--- src/rtl/etroc2_readout_pkg.sv ---
// Shared word types, FSM encoding and frame field widths for the ETROC2 hit readout.
package etroc2_readout_pkg;

    typedef enum logic [1:0] {
        IDLE    = 2'd0,
        HEADER  = 2'd1,
        DATA    = 2'd2,
        TRAILER = 2'd3
    } state_e;

    localparam logic [1:0] TYPE_HDR  = 2'b01;
    localparam logic [1:0] TYPE_DATA = 2'b10;
    localparam logic [1:0] TYPE_TRL  = 2'b11;

    localparam int BCID_W   = 12;
    localparam int L1ACNT_W = 8;
    localparam int HDR_W    = BCID_W + L1ACNT_W;
    // truncated flag and parity bit sit right below the hit count
    localparam int TRL_FLAG_W = 2;

endpackage

--- src/rtl/frame_parity_acc.sv ---
// Clear/accumulate XOR reducer: folds each accepted word into a running parity bit.
module frame_parity_acc #(
    parameter int W = 30
) (
    input  logic         clk_i,
    input  logic         rst_i,
    input  logic         clr_i,
    input  logic         acc_i,
    input  logic [W-1:0] din_i,
    output logic         parity_o
);

    logic par_q;
    logic par_d;

    always_comb begin
        par_d = par_q;
        if (clr_i) begin
            par_d = 1'b0;
        end else if (acc_i) begin
            par_d = par_q ^ (^din_i);
        end
    end

    always_ff @(posedge clk_i or posedge rst_i) begin
        if (rst_i) begin
            par_q <= 1'b0;
        end else begin
            par_q <= par_d;
        end
    end

    assign parity_o = par_q;

endmodule

--- src/rtl/hit_fifo_readout.sv ---
// Drains the pixel hit FIFO into one header/data/trailer frame per accepted L1A.
// Define FRAME_PARITY_EN to carry the frame XOR in the trailer parity bit.
module hit_fifo_readout
    import etroc2_readout_pkg::*;
#(
    parameter int HIT_WIDTH = 30,
    parameter int MAX_HITS  = 16,
    parameter int CNTW      = 5
) (
    input  logic                 clk,
    input  logic                 reset,
    input  logic                 l1a,
    input  logic [11:0]          bcid,
    input  logic                 fifoEmpty,
    input  logic [HIT_WIDTH-1:0] fifoData,
    output logic                 fifoRden,
    output logic [HIT_WIDTH+1:0] dout,
    output logic                 doutValid,
    input  logic                 doutReady,
    output logic                 busy,
    output logic [7:0]           droppedL1A
);

    localparam logic [CNTW-1:0] MAX_CNT = CNTW'(MAX_HITS);

    state_e               state_q;
    state_e               state_d;
    logic [HIT_WIDTH+1:0] dout_q;
    logic [HIT_WIDTH+1:0] dout_d;
    logic                 valid_q;
    logic                 valid_d;
    logic [BCID_W-1:0]    bcid_q;
    logic [BCID_W-1:0]    bcid_d;
    logic [L1ACNT_W-1:0]  l1a_cnt_q;
    logic [L1ACNT_W-1:0]  l1a_cnt_d;
    logic [CNTW-1:0]      hit_cnt_q;
    logic [CNTW-1:0]      hit_cnt_d;
    logic                 trunc_q;
    logic                 trunc_d;
    logic [7:0]           drop_q;
    logic [7:0]           drop_d;

    logic                 slot_free;
    logic                 is_busy;
    logic                 accept;
    logic                 ld_hdr;
    logic                 ld_data;
    logic                 ld_trl;
    logic                 end_empty;
    logic                 end_full;
    logic                 parity;
    logic [HIT_WIDTH-1:0] hdr_pl;
    logic [HIT_WIDTH-1:0] trl_pl;

    assign slot_free = !valid_q || doutReady;
    assign is_busy   = (state_q != IDLE) || valid_q;
    assign accept    = l1a && !is_busy;

    always_ff @(posedge clk or posedge reset) begin
        if (reset) begin
            state_q <= IDLE;
        end else begin
            state_q <= state_d;
        end
    end

    always_comb begin
        state_d = state_q;
        unique case (state_q)
            IDLE:    if (accept) state_d = HEADER;
            HEADER:  if (slot_free) state_d = DATA;
            DATA:    if (end_empty || end_full) state_d = TRAILER;
            TRAILER: if (slot_free) state_d = IDLE;
            default: state_d = IDLE;
        endcase
    end

    always_comb begin
        ld_hdr    = 1'b0;
        ld_data   = 1'b0;
        ld_trl    = 1'b0;
        end_empty = 1'b0;
        end_full  = 1'b0;
        unique case (state_q)
            HEADER: ld_hdr = slot_free;
            DATA: begin
                end_empty = slot_free && fifoEmpty;
                end_full  = slot_free && !fifoEmpty && (hit_cnt_q == MAX_CNT);
                ld_data   = slot_free && !fifoEmpty && (hit_cnt_q < MAX_CNT);
            end
            TRAILER: ld_trl = slot_free;
            default: ;
        endcase
    end

    assign fifoRden = ld_data;

    // Header and trailer fields are MSB-aligned, zero-filled below
    always_comb begin
        hdr_pl = '0;
        hdr_pl[HIT_WIDTH-1 -: HDR_W] = {bcid_q, l1a_cnt_q};
    end

    always_comb begin
        trl_pl = '0;
        trl_pl[HIT_WIDTH-1 -: CNTW+TRL_FLAG_W] = {hit_cnt_q, trunc_q, parity};
    end

`ifdef FRAME_PARITY_EN
    logic [HIT_WIDTH-1:0] par_din;

    assign par_din = ld_hdr ? hdr_pl : fifoData;

    frame_parity_acc #(
        .W(HIT_WIDTH)
    ) u_parity (
        .clk_i   (clk),
        .rst_i   (reset),
        .clr_i   (accept),
        .acc_i   (ld_hdr || ld_data),
        .din_i   (par_din),
        .parity_o(parity)
    );
`else
    assign parity = 1'b0;
`endif

    always_comb begin
        dout_d  = dout_q;
        valid_d = valid_q;
        if (slot_free) begin
            valid_d = ld_hdr || ld_data || ld_trl;
        end
        unique case (1'b1)
            ld_hdr:  dout_d = {TYPE_HDR, hdr_pl};
            ld_data: dout_d = {TYPE_DATA, fifoData};
            ld_trl:  dout_d = {TYPE_TRL, trl_pl};
            default: ;
        endcase
    end

    always_comb begin
        bcid_d    = accept ? bcid : bcid_q;
        l1a_cnt_d = ld_hdr ? l1a_cnt_q + 1'b1 : l1a_cnt_q;
        hit_cnt_d = hit_cnt_q;
        if (accept) begin
            hit_cnt_d = '0;
        end else if (ld_data) begin
            hit_cnt_d = hit_cnt_q + 1'b1;
        end
        trunc_d = trunc_q;
        if (accept || end_empty) begin
            trunc_d = 1'b0;
        end else if (end_full) begin
            trunc_d = 1'b1;
        end
        drop_d = drop_q;
        if (l1a && is_busy && (drop_q != 8'hFF)) begin
            drop_d = drop_q + 8'd1;
        end
    end

    always_ff @(posedge clk or posedge reset) begin
        if (reset) begin
            dout_q    <= '0;
            valid_q   <= 1'b0;
            bcid_q    <= '0;
            l1a_cnt_q <= '0;
            hit_cnt_q <= '0;
            trunc_q   <= 1'b0;
            drop_q    <= '0;
        end else begin
            dout_q    <= dout_d;
            valid_q   <= valid_d;
            bcid_q    <= bcid_d;
            l1a_cnt_q <= l1a_cnt_d;
            hit_cnt_q <= hit_cnt_d;
            trunc_q   <= trunc_d;
            drop_q    <= drop_d;
        end
    end

    assign dout       = dout_q;
    assign doutValid  = valid_q;
    assign busy       = is_busy;
    assign droppedL1A = drop_q;

endmodule

--- config.mk ---
export PLATFORM = asap7
export DESIGN_NAME = hit_fifo_readout
export DESIGN_NICKNAME = d
export VERILOG_FILES = /design/src/rtl/etroc2_readout_pkg.sv /design/src/rtl/frame_parity_acc.sv /design/src/rtl/hit_fifo_readout.sv
export SDC_FILE = /design/constraint.sdc
export NUM_CORES = 1
export LEC_CHECK = 0
export ABC_AREA = 1
export BUFFER_PORTS_ARGS = -buffer_cell BUFx2_ASAP7_75t_R
export CAP_MARGIN = 20
export CORE_ASPECT_RATIO = 0.8
export CORE_MARGIN = 1
export CORE_UTILIZATION = 39
export CORNER = TC
export DETAILED_ROUTE_END_ITERATION = 10
export PLACE_DENSITY = 0.63
export SLEW_MARGIN = 40
export SYNTH_ARGS = -nofsm -noshare
export SYNTH_HDL_FRONTEND = slang
export SYNTH_SLANG_ARGS = --single-unit
export TNS_END_PERCENT = 1
--- constraint.sdc ---
# times in ps, capacitances in fF
create_clock -name clk -period 220 [get_ports clk]
set_clock_uncertainty 5 [all_clocks]
set_input_delay 22 -clock clk [delete_from_list [all_inputs] [get_ports clk]]
set_output_delay 22 -clock clk [all_outputs]
set_load 10 [all_outputs]
### Yosys cells after proc, flatten, opt, wreduce, memory -nomap -nowiden

Cells that the tools add are included.

* order comparisons: 1
* mux-type cells: 15
* eq/ne operators: 9
* add/sub/neg operators: 3
* reductions and logical operators: 22

Operators by type and width (count)
* $pmux 32 s3: 1
* $add 8x1->8 const B: 2
* $mux 5: 2
* $mux 2: 4
* $ne 2x2->1 const B: 4
* $ne 8x8->1 const B: 1
* $pmux 2 s4: 1
* $logic_and 1x1->1: 7
* $mux 1: 7
* $logic_or 1x1->1: 6
* $reduce_bool 2->1: 3
* $add 5x1->5 const B: 1
* $eq 5x5->1 const B: 1
* $lt 5x5->1 const B: 1
* $eq 2x2->1 const B: 2
* $reduce_and 4->1: 1
* $logic_not 1->1: 3
* $reduce_bool 3->1: 1
* $eq 2x1->1 const B: 1
* $logic_not 2->1: 1

* input port bits: 47
* logic and storage cells: 58
* output and inout bits: 43
* register bits: 69

### Logic depth before layout (Yosys ltp)

Gate-level depths: netlist (run 1).

* word-level depth: 8
* depth in mapped cells: 8
* depth with buffers taken out: 6

### Worst setup path before layout (run 1)

Ideal clock, no wire load.

* path kind: register to register
* start: register state_q[1]
* end: register dout_q[0] (netlist: dout[0])
* path buffers: 2
* data required time: 194.5 ps
* period minus slack after synthesis: 250.0 ps
* library setup time: 20.5 ps
* arrival time: 224.5 ps
* stages on the path, launching flop included: 7
* slack: -30.0 ps
* path through: DFFASRHQNx1 > BUFx6f > INVx4 > NAND2x2 > NOR3x2 > BUFx2 > AO22x2

* longest elaborated chain between the ends: 3
* elaborated cells on any way between the ends: 8
* classes of those cells: eq/ne (3); mux (4); reduce/logical (1)

RTL lines
* start: declaration: line hit_fifo_readout.sv:26 `state_e state_q;`
* start signal: assignment: line hit_fifo_readout.sv:63 `state_q <= state_d;`
* $eq 2x2->1 (*): line hit_fifo_readout.sv:84 `unique case (state_q)`
* $mux 1 (*): line hit_fifo_readout.sv:84
* via fifoRden: line hit_fifo_readout.sv:16 `output logic fifoRden,`
* $pmux 32 s3 / $reduce_bool 3->1 (equally long branches)
* end signal: assignment: line hit_fifo_readout.sv:173 `dout_q <= dout_d;`
* end: declaration: line hit_fifo_readout.sv:28 `logic [HIT_WIDTH+1:0] dout_q;`

Mark *: on every way through the listed nets, which the timed path passes. The rest lies on a longest branch.
A chain may end at the register's enable or synchronous reset.

### Worst setup path after layout (run 1)

* start: register state_q[0]
* end: output port busy

* longest elaborated chain between the ends: 2

RTL lines
* $reduce_bool 2->1: line hit_fifo_readout.sv:56 `assign is_busy = (state_q != IDLE) || valid_q;`
* $logic_or 1x1->1: line hit_fifo_readout.sv:56
* end: declaration: line hit_fifo_readout.sv:20 `output logic busy,`

Every way passes these cells.

==> flow_summary.toml, run 1 <==
[yosys]
yosys.area_share.adder_pct = 0
synth-simple-area-share_pct = 18.3
synth-seq-cells = 69
synthXorXnorAreaFrac_pct = 3.79
synth-async-reset-ratio_pct = 100
synth.distinct_cells = 32
synth_area_leaders = "DFFASRHQNx1 (47%), OAI21x1 (6.6%), INVx1 (5.9%)"
synth_compound_gate_area_share_pct = 20.3
syn_area_per_cell_um2 = 0.148
ys.flop_type = "DFFASRHQNx1"
syn_area_um2 = 55.1
synth_comb_area_leader = "compound AO/OA/AOI/OAI gates"
synth_warnings = 1
syn_inst = 373
synth_area_leader_cell = "DFFASRHQNx1"
synth_top_area_share_pct = 47.5
ys_seq_area_share_pct = 47.5

[pwr]
p_total_mw = 2.47
power_density_mw_per_mm2 = 30800
vdd_drop_max_mv = 6.96
power.leakage_nw = 63.0

[worst_setup_path]
critPathSlowestCell = "DFFASRHQNx1"
worstSetupStartpointType = "flip-flop"
cp_common_cell = "BUFx6f"
endpoint_kind = "output port"
cp_max_fo = 3
crit_arrival_ps = 256
path_class = "reg2out"
worstPathCellList = "BUFx3 -> BUFx6f -> INVx4 -> BUFx6f -> OR3x1 -> BUFx6f"
crit_required_ps = 193
cp_top_family = "buffers and inverters"
cpPeakStageDelay_ps = 69
path_buf_inv = 5

[run_status]
status = "complete, but fails checks"
violations = "negative setup slack"

[clock_tree]
cts_tree = "built"
cts_root_buf = "BUFx4"
cts_max_path_buffers = 2
cts_buffers = 9
clkTransAtPathRegs_ps = 21
clock_latency_ps = 63
cts_num_sinks = 69
htreeDepth = 3

[place]
dp_hpwl_um = 875
routabilityCongestion = 0.550
io_buffer_count = 89
place_ws_ps = -38.2
place_area_um2 = 70.8
place_inst = 650

[route]
first_iter_violations = 56
drt_pass1_iterations = 3
ant_nets = 0
finalWirelength_mm = 1.17
wl_per_cell_um = 1.56
drc = 0
vias = 4285
drt-vias-per-instance = 5.75

[global_routing]
grt_pass1_vias = 4168
grt_usage_pct = 7.72
gr-total-overflow = 0
grt_pass1_wl_mm = 1.91
grt_start_max_net_pins = 29

[die]
core_um2 = 139
die_y_um = 12.6
dieArea_um2 = 193
die_w_um = 15.3
ioPinCount = 90
initial_core_util_pct = 39.5
num_rows = 39

[cells_and_area]
final_util_pct = 57.6
fillers = 705
syn2layout_area_growth_pct = 45.6
final_nets = 711
drive_gt1_share_pct = 46.5
diodes = 0
layoutNonFillerInstCount = 745
postLayoutCellArea_um2 = 80.2

[flow_run]
drv_cap = 0

[sta]
fin_tns_setup_ps = -2517
drv_slew = 0
fin_crit_sh_pct = 129
setup_slack_ps = -62.8
rsz0062_at_grt = "true"
timing.hold.ws_ps = 1.45
finalHoldViolCount = 0
tightest_slew_ps = 83.4
setup_viol = 73
clock.fmax_ghz = 3.54
slew_headroom_pct = 73.9
finalCriticalPeriod_ps = 283

[worst_hold_path]
hold_class = "in2async"
==> state kept, by name, summed over array words and instances, names as in the netlist <==
register,flops
hit_cnt_q,5
state_q,2
trunc_q,1
bcid_q,12
dout,32
doutValid,1
droppedL1A,8
l1a_cnt_q,8
==> cell usage after synthesis, types with 2 or more instances <==
| master | instances |
|---|---|
| BUFx3 | 3 |
| NOR3x1 | 2 |
| INVx1 | 74 |
| INVx3 | 3 |
| INVx2 | 3 |
| OA21x2 | 2 |
| AOI21x1 | 20 |
| OR3x1 | 7 |
| AOI22x1 | 12 |
| AND3x1 | 14 |
| BUFx6f | 6 |
| OAI21x1 | 31 |
| AO22x2 | 10 |
| AND2x2 | 11 |
| NAND2x2 | 2 |
| NAND2x1 | 19 |
| DFFASRHQNx1 | 69 |
| BUFx2 | 4 |
| NOR2x2 | 5 |
| XOR2x2 | 13 |
| NAND3x1 | 5 |
| NOR2x1 | 30 |
| AO21x1 | 19 |
==> final timing paths <==
check	start	end	slack, ps	cells past startpoint
min in group clk	bcid[6]	bcid_q[6]$_DFFE_PP0P_	3	4
max in group asynchronous	reset	l1a_cnt_q[1]$_DFFE_PP0P_	129	5
min reg2reg	dout[18]$_DFFE_PP0P_	dout[18]$_DFFE_PP0P_	51	1
max reg2reg	doutValid$_DFFE_PP0P_	l1a_cnt_q[2]$_DFFE_PP0P_	-56	7
max	state_q[0]$_DFFE_PP0P_	busy	-63	6
min	reset	dout[9]$_DFFE_PP0P_	1	4
==> cell usage in the layout (no fill, tap or decap), types with 13 or more instances in the layout <==
cell,Yosys,routed
NAND2x1,19,16
NOR2x1,30,28
AOI21x1,20,20
BUFx2,4,154
TIEHIx1,1,69
BUFx3,3,49
OAI21x1,31,31
BUFx6f,6,22
DFFASRHQNx1,69,69
INVx1,74,65
AND3x1,14,14
AO21x1,19,19
XOR2x2,13,13
==> logic make-up after synthesis <==
| logic type | after synthesis |
|---|---|
| compound gates | 95 |
| xor+xnor | 13 |
| buf+inv | 96 |
| flops | 69 |
| other cells | 1 |
| simple gates | 99 |
==> where the power goes <==
part | switching, mW | internal, mW | leakage, nW | total [mW]
sequential | 0.0921 | 0.570 | 11.4 | 0.663
combinational | 0.957 | 0.611 | 49.8 | 1.57
clock | 0.123 | 0.118 | 1.83 | 0.241
==> routing by layer <==
metal / track usage [%] / vias up / wire length [um]
M5: 2.48 / 0 / 40
M2: 17.3 / 2323 / 450
M6: 0 / 0 / 0
M7: 0 / - / 0
M1: - / 1682 / -
M3: 15.0 / 227 / 552
M4: 3.20 / 53 / 121
==> worst reg2reg max path: cells and delay by family, from the launching register on <==
| kind | cells | stage delay, ps |
|---|---|---|
| simple gates | 3 | 78 |
| flops | 1 | 67 |
| buf+inv | 2 | 46 |
| xor+xnor | 1 | 33 |
| compound gates | 1 | 31 |
==> cell type report <==
cell class              count  area (um^2)  share of cell area [%]
flip-flops and latches     69         26.2                    32.6
well taps                  78         2.27                    2.84
repair buffers            227         19.3                    24.1
clock inverters             1       0.0729                  0.0909
multi-input cells         207         23.9                    29.8
tie cells                  69         3.02                    3.76
inverters                  81         3.98                    4.96
clock buffers              13         1.44                    1.80
==> what timing repair did <==
item / in CTS / in global routing
setup buffers: 4 / 0
endpoints found under the hold margin: 58 / 6
pin swaps: 23 / 0
gates resized for setup: 59 / 7
endpoints found under the setup margin: 79 / 82
hold buffers: 71 / 6
No activity file was read; power rests on OpenSTA's default activity.
==> run 2, diff against run 1 <==
PLACE_DENSITY = not set   (was 0.63)
==> run 2 against run 1 <==
Count of clock-buffer cells in the layout fell by 1. Global-route usage increased by 0.30 points. Via count grew 0.28%. Worst setup slack gained 8.7 ps. Non-clock buffer count increased by 8. Power grew 1.7%. The run still ends with negative setup slack unresolved. Critical path type unchanged. Final cell count rose by 1.3%.
==> flow_summary.toml, run 2 (synthesis gave the netlist of run 1 again) <==
[run_status]
status = "complete, but fails checks"
violations = "negative setup slack"

[die]
ioPinCount = 90
die_y_um = 12.6
dieArea_um2 = 193
num_rows = 39
core_um2 = 139
die_w_um = 15.3
initial_core_util_pct = 39.5

[sta]
fin_crit_sh_pct = 125
drv_slew = 0
setup_viol = 76
finalCriticalPeriod_ps = 274
clock.fmax_ghz = 3.65
tightest_slew_ps = 69.9
setup_slack_ps = -54.1
finalHoldViolCount = 0
rsz0062_at_grt = "true"
slew_headroom_pct = 78.2

[pwr]
vdd_drop_max_mv = 7.68
pwr-share-clk_pct = 10.8
p_seq_share_pct = 26.3
power_density_mw_per_mm2 = 31000
pwr-share-comb_pct = 62.9
p_total_mw = 2.51
p_int_mw = 1.32
switching_share_pct = 47.3
power.leakage_nw = 64.4
switchingPower_mw = 1.19

[clock_tree]
cts_max_path_buffers = 2
clock_latency_ps = 64
clkTransAtPathRegs_ps = 23
cts_tree = "built"
htreeDepth = 3
cts_buffers = 9
cts_root_buf = "BUFx4"
cts_num_sinks = 69

[worst_setup_path]
ff2ff_setup_slack_ps = -46
cp_max_fo = 2
crit_arrival_ps = 247
crit_required_ps = 193
cpPeakStageDelay_ps = 62
r2r-start = "doutValid$_DFFE_PP0P_"
reg2reg_to = "l1a_cnt_q[7]$_DFFE_PP0P_"
cp_common_cell = "BUFx6f"
reg2reg_depth = 8
worstPathCellList = "BUFx3 -> BUFx6f -> INVx4 -> BUFx6f -> OR3x1 -> BUFx6f"
critPathSlowestCell = "DFFASRHQNx1"
endpoint_kind = "output port"
path_class = "reg2out"
worstSetupStartpointType = "flip-flop"

[route]
dr_wl_m4_um = 117
m3_length_um = 547
wl_per_cell_um = 1.59
ant_nets = 0
drc = 0
m2Wirelength_um = 498
vias = 4297
finalWirelength_mm = 1.20
drt_pass1_iterations = 2
drt-vias-per-instance = 5.69
first_iter_violations = 71

[place]
place_ws_ps = -26.2
io_buffer_count = 89
place_inst = 648
dp_hpwl_um = 880
routabilityCongestion = 0.572

[global_routing]
grt_pass1_vias = 4199
grt_usage_pct = 8.01
grt_start_max_net_pins = 54
gr-total-overflow = 0
grt_pass1_wl_mm = 1.98

[cells_and_area]
multi_input_area_um2 = 23.8
final_nets = 719
largest_register_ffs = 32
final_common_cell = "BUFx2"
diodes = 0
layoutNonFillerInstCount = 755
fillers = 780
syn2layout_area_growth_pct = 47.4
drive_gt1_share_pct = 47.1
final-seq-area_um2 = 26.2
layout_common_cells = "BUFx2 (155), DFFASRHQNx1 (69), TIEHIx1 (69)"
final_util_pct = 58.3

[worst_hold_path]
hold_class = "in2reg"
min_to = "dout[22]$_DFFE_PP0P_"
min_path_cells = 5
hp-start = "fifoData[22]"

[flow_run]
drv_cap = 0
[run 2: critical path, delay by kind of cell, from the launching register on]
kind / cells / cell delay (ps)
buffers and inverters: 5 / 87
flip-flops: 1 / 62
AND/OR/NAND/NOR: 1 / 33
[run 2: power groups by stage]
stage / Sequential [mW] / Combinational, mW / Clock (mW)
CTS: 0.662 / 1.58 / 0.276
global placement: 0.674 / 1.44 / 0
floorplan: 0.671 / 1.14 / 0
detailed placement: 0.676 / 1.45 / 0
global route: 0.671 / 1.65 / 0.288
finish: 0.661 / 1.58 / 0.270
[run 2: stage by stage]
| step | hold WS [ps] | TNS (ps) | cell area (um^2) |
|---|---|---|---|
| 2_1_floorplan | 21.0 | -777 | 58.4 |
| 3_3_place_gp | 37.5 | -1031 | 70.6 |
| 3_5_place_dp | 36.3 | -1168 | 70.6 |
| 4_1_cts | 0.168 | -2138 | 80.7 |
| 5_1_grt | 0.0668 | -2789 | 81.2 |
| 6_report | 3.75 | -2180 | 81.2 |
[run 2: final cells by class]
| cell class | instances | area share (%) |
|---|---|---|
| clock buffers | 12 | 1.81 |
| clock inverters | 4 | 0.431 |
| inverters | 81 | 4.92 |
| multi-input cells | 207 | 29.4 |
| flip-flops and latches | 69 | 32.2 |
| well taps | 78 | 2.80 |
| tie cells | 69 | 3.72 |
| repair buffers | 235 | 24.7 |
[run 2: routing by layer]
layer	part of all wire, %	up-vias	track usage, %
M2	42	2323	19.7
M6	0	0	0
M5	3.0	0	2.40
M7	0	-	0
M1	-	1700	-
M4	9.8	52	3.12
M3	46	222	14.6
[run 2: timing repair]
action                     CTS  global route
setup endpoints to repair   79            87
hold endpoints to repair    58             4
gates cloned                 0             0
gates resized for setup     65            11
pin swaps                   14            12
hold buffers                79             4
setup buffers                8             0
[run 2: how the worst max path moves through the flow]
stage,start,to,slack [ps],cells after the start
after floorplan,state_q[0]$_DFFE_PP0P_,dout[12]$_DFFE_PP0P_,-21,8
after CTS,doutValid$_DFFE_PP0P_,busy,-55,6
after detailed placement,doutValid$_DFFE_PP0P_,dout[24]$_DFFE_PP0P_,-26,5
final,doutValid$_DFFE_PP0P_,busy,-54,6
after global placement,doutValid$_DFFE_PP0P_,hit_cnt_q[3]$_DFFE_PP0P_,-26,7
after global routing,doutValid$_DFFE_PP0P_,busy,-63,6
==> run 3, diff against run 2 <==
ABC_AREA = not set   (was 1)
==> run 3 against run 2 <==
The run still ends with negative setup slack unresolved. Register-to-register slack worse by 7 ps. First-iteration DRC count up 73%. Worst setup slack improved by 0.84 ps. Synthesized cell count down 15%. Utilization increased by 2.9 points. Final cell count shrank 8.7%. Via count is 5.1% lower. Power rose by 1.4%. Clock power increased by 9.3%. Design area is 9.0% lower. Critical endpoint is now fifoRden. Largest power group unchanged. Highest routed layer unchanged.
==> flow_summary.toml, run 3 <==
[run_status]
status = "complete, but fails checks"
violations = "negative setup slack"

[sta]
fin_crit_sh_pct = 124
timing.hold.ws_ps = 3.37
drv_slew = 0
setup_slack_ps = -53.2
clock.fmax_ghz = 3.66
finalCriticalPeriod_ps = 273
tightest_slew_ps = 114
rsz0062_at_grt = "true"
slew_headroom_pct = 64.4
finalHoldViolCount = 0
setup_viol = 67

[clock_tree]
cts_buffers = 9
cts_tree = "built"
htreeDepth = 3
cts_root_buf = "BUFx4"
cts_max_path_buffers = 2
cts_num_sinks = 69
clock_latency_ps = 63
clkTransAtPathRegs_ps = 25

[worst_setup_path]
critPathSlowestCell = "DFFASRHQNx1"
worstSetupStartpointType = "flip-flop"
crit_arrival_ps = 246
worstPathCellList = "INVx2 -> OR5x1 -> BUFx6f -> INVx11 -> BUFx12f"
path_buf_inv = 4
cpPeakStageDelay_ps = 70
crit_required_ps = 193
cp_max_fo = 2
path_class = "reg2out"
endpoint_kind = "output port"
cp_top_family = "flip-flops"

[die]
ioPinCount = 90
die_w_um = 14.5
num_rows = 36
initial_core_util_pct = 40.2
dieArea_um2 = 173
core_um2 = 121
die_y_um = 12.0

[route]
wl_per_cell_um = 1.64
drc = 0
vias = 4077
drt_pass1_iterations = 4
ant_nets = 0
first_iter_violations = 123
top_layer_used = "M5"
m3_length_um = 529
drt-vias-per-instance = 5.92
m2Wirelength_um = 436
finalWirelength_mm = 1.13
dr_wl_m4_um = 110

[place]
dp_hpwl_um = 784
routabilityCongestion = 0.552
io_buffer_count = 89
place_area_um2 = 63.2
place_inst = 579

[yosys]
netlist_top_cells_count = "DFFASRHQNx1 (69), INVx1 (65), AO21x1 (26), AND3x1 (17)"
ys_seq_area_share_pct = 53.9
ys.flop_type = "DFFASRHQNx1"
synth_area_leaders = "DFFASRHQNx1 (54%), INVx1 (5.9%), AO21x1 (4.7%)"
synth-simple-area-share_pct = 15.1
synth_top_area_share_pct = 53.9
synth_area_leader_cell = "DFFASRHQNx1"
synth_compound_gate_area_share_pct = 17.5
yosys.area_share.adder_pct = 0
synth.distinct_cells = 34
syn_area_per_cell_um2 = 0.153
syn_inst = 318
synth-seq-cells = 69
synth_warnings = 1
synth-async-reset-ratio_pct = 100
synthXorXnorAreaFrac_pct = 4.00
yosysMostFrequentCell = "DFFASRHQNx1"
syn_area_um2 = 48.5
synth_comb_area_leader = "compound AO/OA/AOI/OAI gates"

[cells_and_area]
drive_gt1_share_pct = 53.3
fillers = 684
final_common_cell = "BUFx2"
final-seq-area_um2 = 26.2
final_nets = 659
diodes = 0
largest_register_ffs = 32
postLayoutCellArea_um2 = 73.9
final_util_pct = 61.2
syn2layout_area_growth_pct = 52.3
layout_common_cells = "BUFx2 (163), DFFASRHQNx1 (69), TIEHIx1 (69)"
multi_input_area_um2 = 18.2
layoutNonFillerInstCount = 689

[global_routing]
grt_pass1_wl_mm = 1.84
gr-total-overflow = 0
grt_usage_pct = 8.19
grt_start_max_net_pins = 70
grt_pass1_vias = 3935

[pwr]
power_density_mw_per_mm2 = 34500
vdd_drop_max_mv = 8.22
power.leakage_nw = 56.9

[flow_run]
drv_cap = 0

[worst_hold_path]
hold_class = "in2reg"
==> run 3: cell count changes after synthesis, moves of 12 or more <==
cell,before,now
NOR2x1,30,7
AOI22x1,12,0
XOR2x2,13,1
OA21x2,2,15
AOI21x1,20,4
AO222x2,0,12
OAI21x1,31,5
==> run 3: worst reg2reg max path, stage by stage, from the launching register on <==
cell	delay, ps
DFFASRHQNx1	70
INVx2	13
OR5x1	48
BUFx6f	24
BUFx3	28
BUFx6f	26
OAI21x1	14
AND3x1	26
==> run 3: power by group <==
group	switching (mW)	internal, mW	total, mW
Sequential	0.0855	0.616	0.702
Clock	0.139	0.156	0.295
Combinational	0.862	0.691	1.55
Total	1.09	1.46	2.55
==> run 3: cells by family after synthesis <==
logic type,count (synthesis)
buffers and inverters,82
and+or+nand+nor,80
AOI/OAI and AO/OA,74
DFF,69
xor gates and xnor gates,12
other,1
==> run 3: what timing repair did <==
item	in CTS	in global routing
hold endpoints to repair	110	5
pin swaps	13	8
setup endpoints to repair	78	80
gates cloned	1	0
resized for setup	50	11
setup buffers	7	1
hold buffers	83	2
==> run 3: worst paths after layout <==
check	startpoint	to	slack, ps	cells after the start
worst min-delay path	l1a	bcid_q[2]$_DFFE_PP0P_	3	3
worst max register to register	state_q[0]$_DFFE_PP0P_	hit_cnt_q[2]$_DFFE_PP0P_	-53	7
worst min register to register	bcid_q[10]$_DFFE_PP0P_	bcid_q[10]$_DFFE_PP0P_	64	2
min in group asynchronous	reset	l1a_cnt_q[7]$_DFFE_PP0P_	19	5
worst max-delay path	state_q[0]$_DFFE_PP0P_	fifoRden	-53	5
max in group asynchronous	reset	bcid_q[10]$_DFFE_PP0P_	152	5
==> run 3: final cells by class <==
cell class | instances | area share, %
sequential | 69 | 35.4
tie | 69 | 4.09
timing repair inverter | 1 | 0.118
multi-input combinational | 166 | 24.6
clock buffer | 13 | 2.35
tap | 72 | 2.84
inverter | 67 | 4.46
timing repair buffer | 229 | 25.8
clock inverter | 3 | 0.355
==> run 3: per-stage QoR <==
step                      worst slack (ps)  total power [mW]  setup TNS, ps
after floorplan                      -46.8              1.81          -2139
after global placement               -36.0              2.12          -1474
after detailed placement             -39.1              2.13          -1574
after CTS                            -54.9              2.54          -2267
after global routing                 -63.2              2.63          -2832
final                                -53.2              2.55          -2342
==> run 3: routing by layer <==
layer / vias to the layer above / global-route usage, %
M4: 59 / 3.13
M6: 0 / 0
M3: 226 / 15.2
M7: - / 0
M1: 1571 / -
M2: 2221 / 19.0
M5: 0 / 3.20
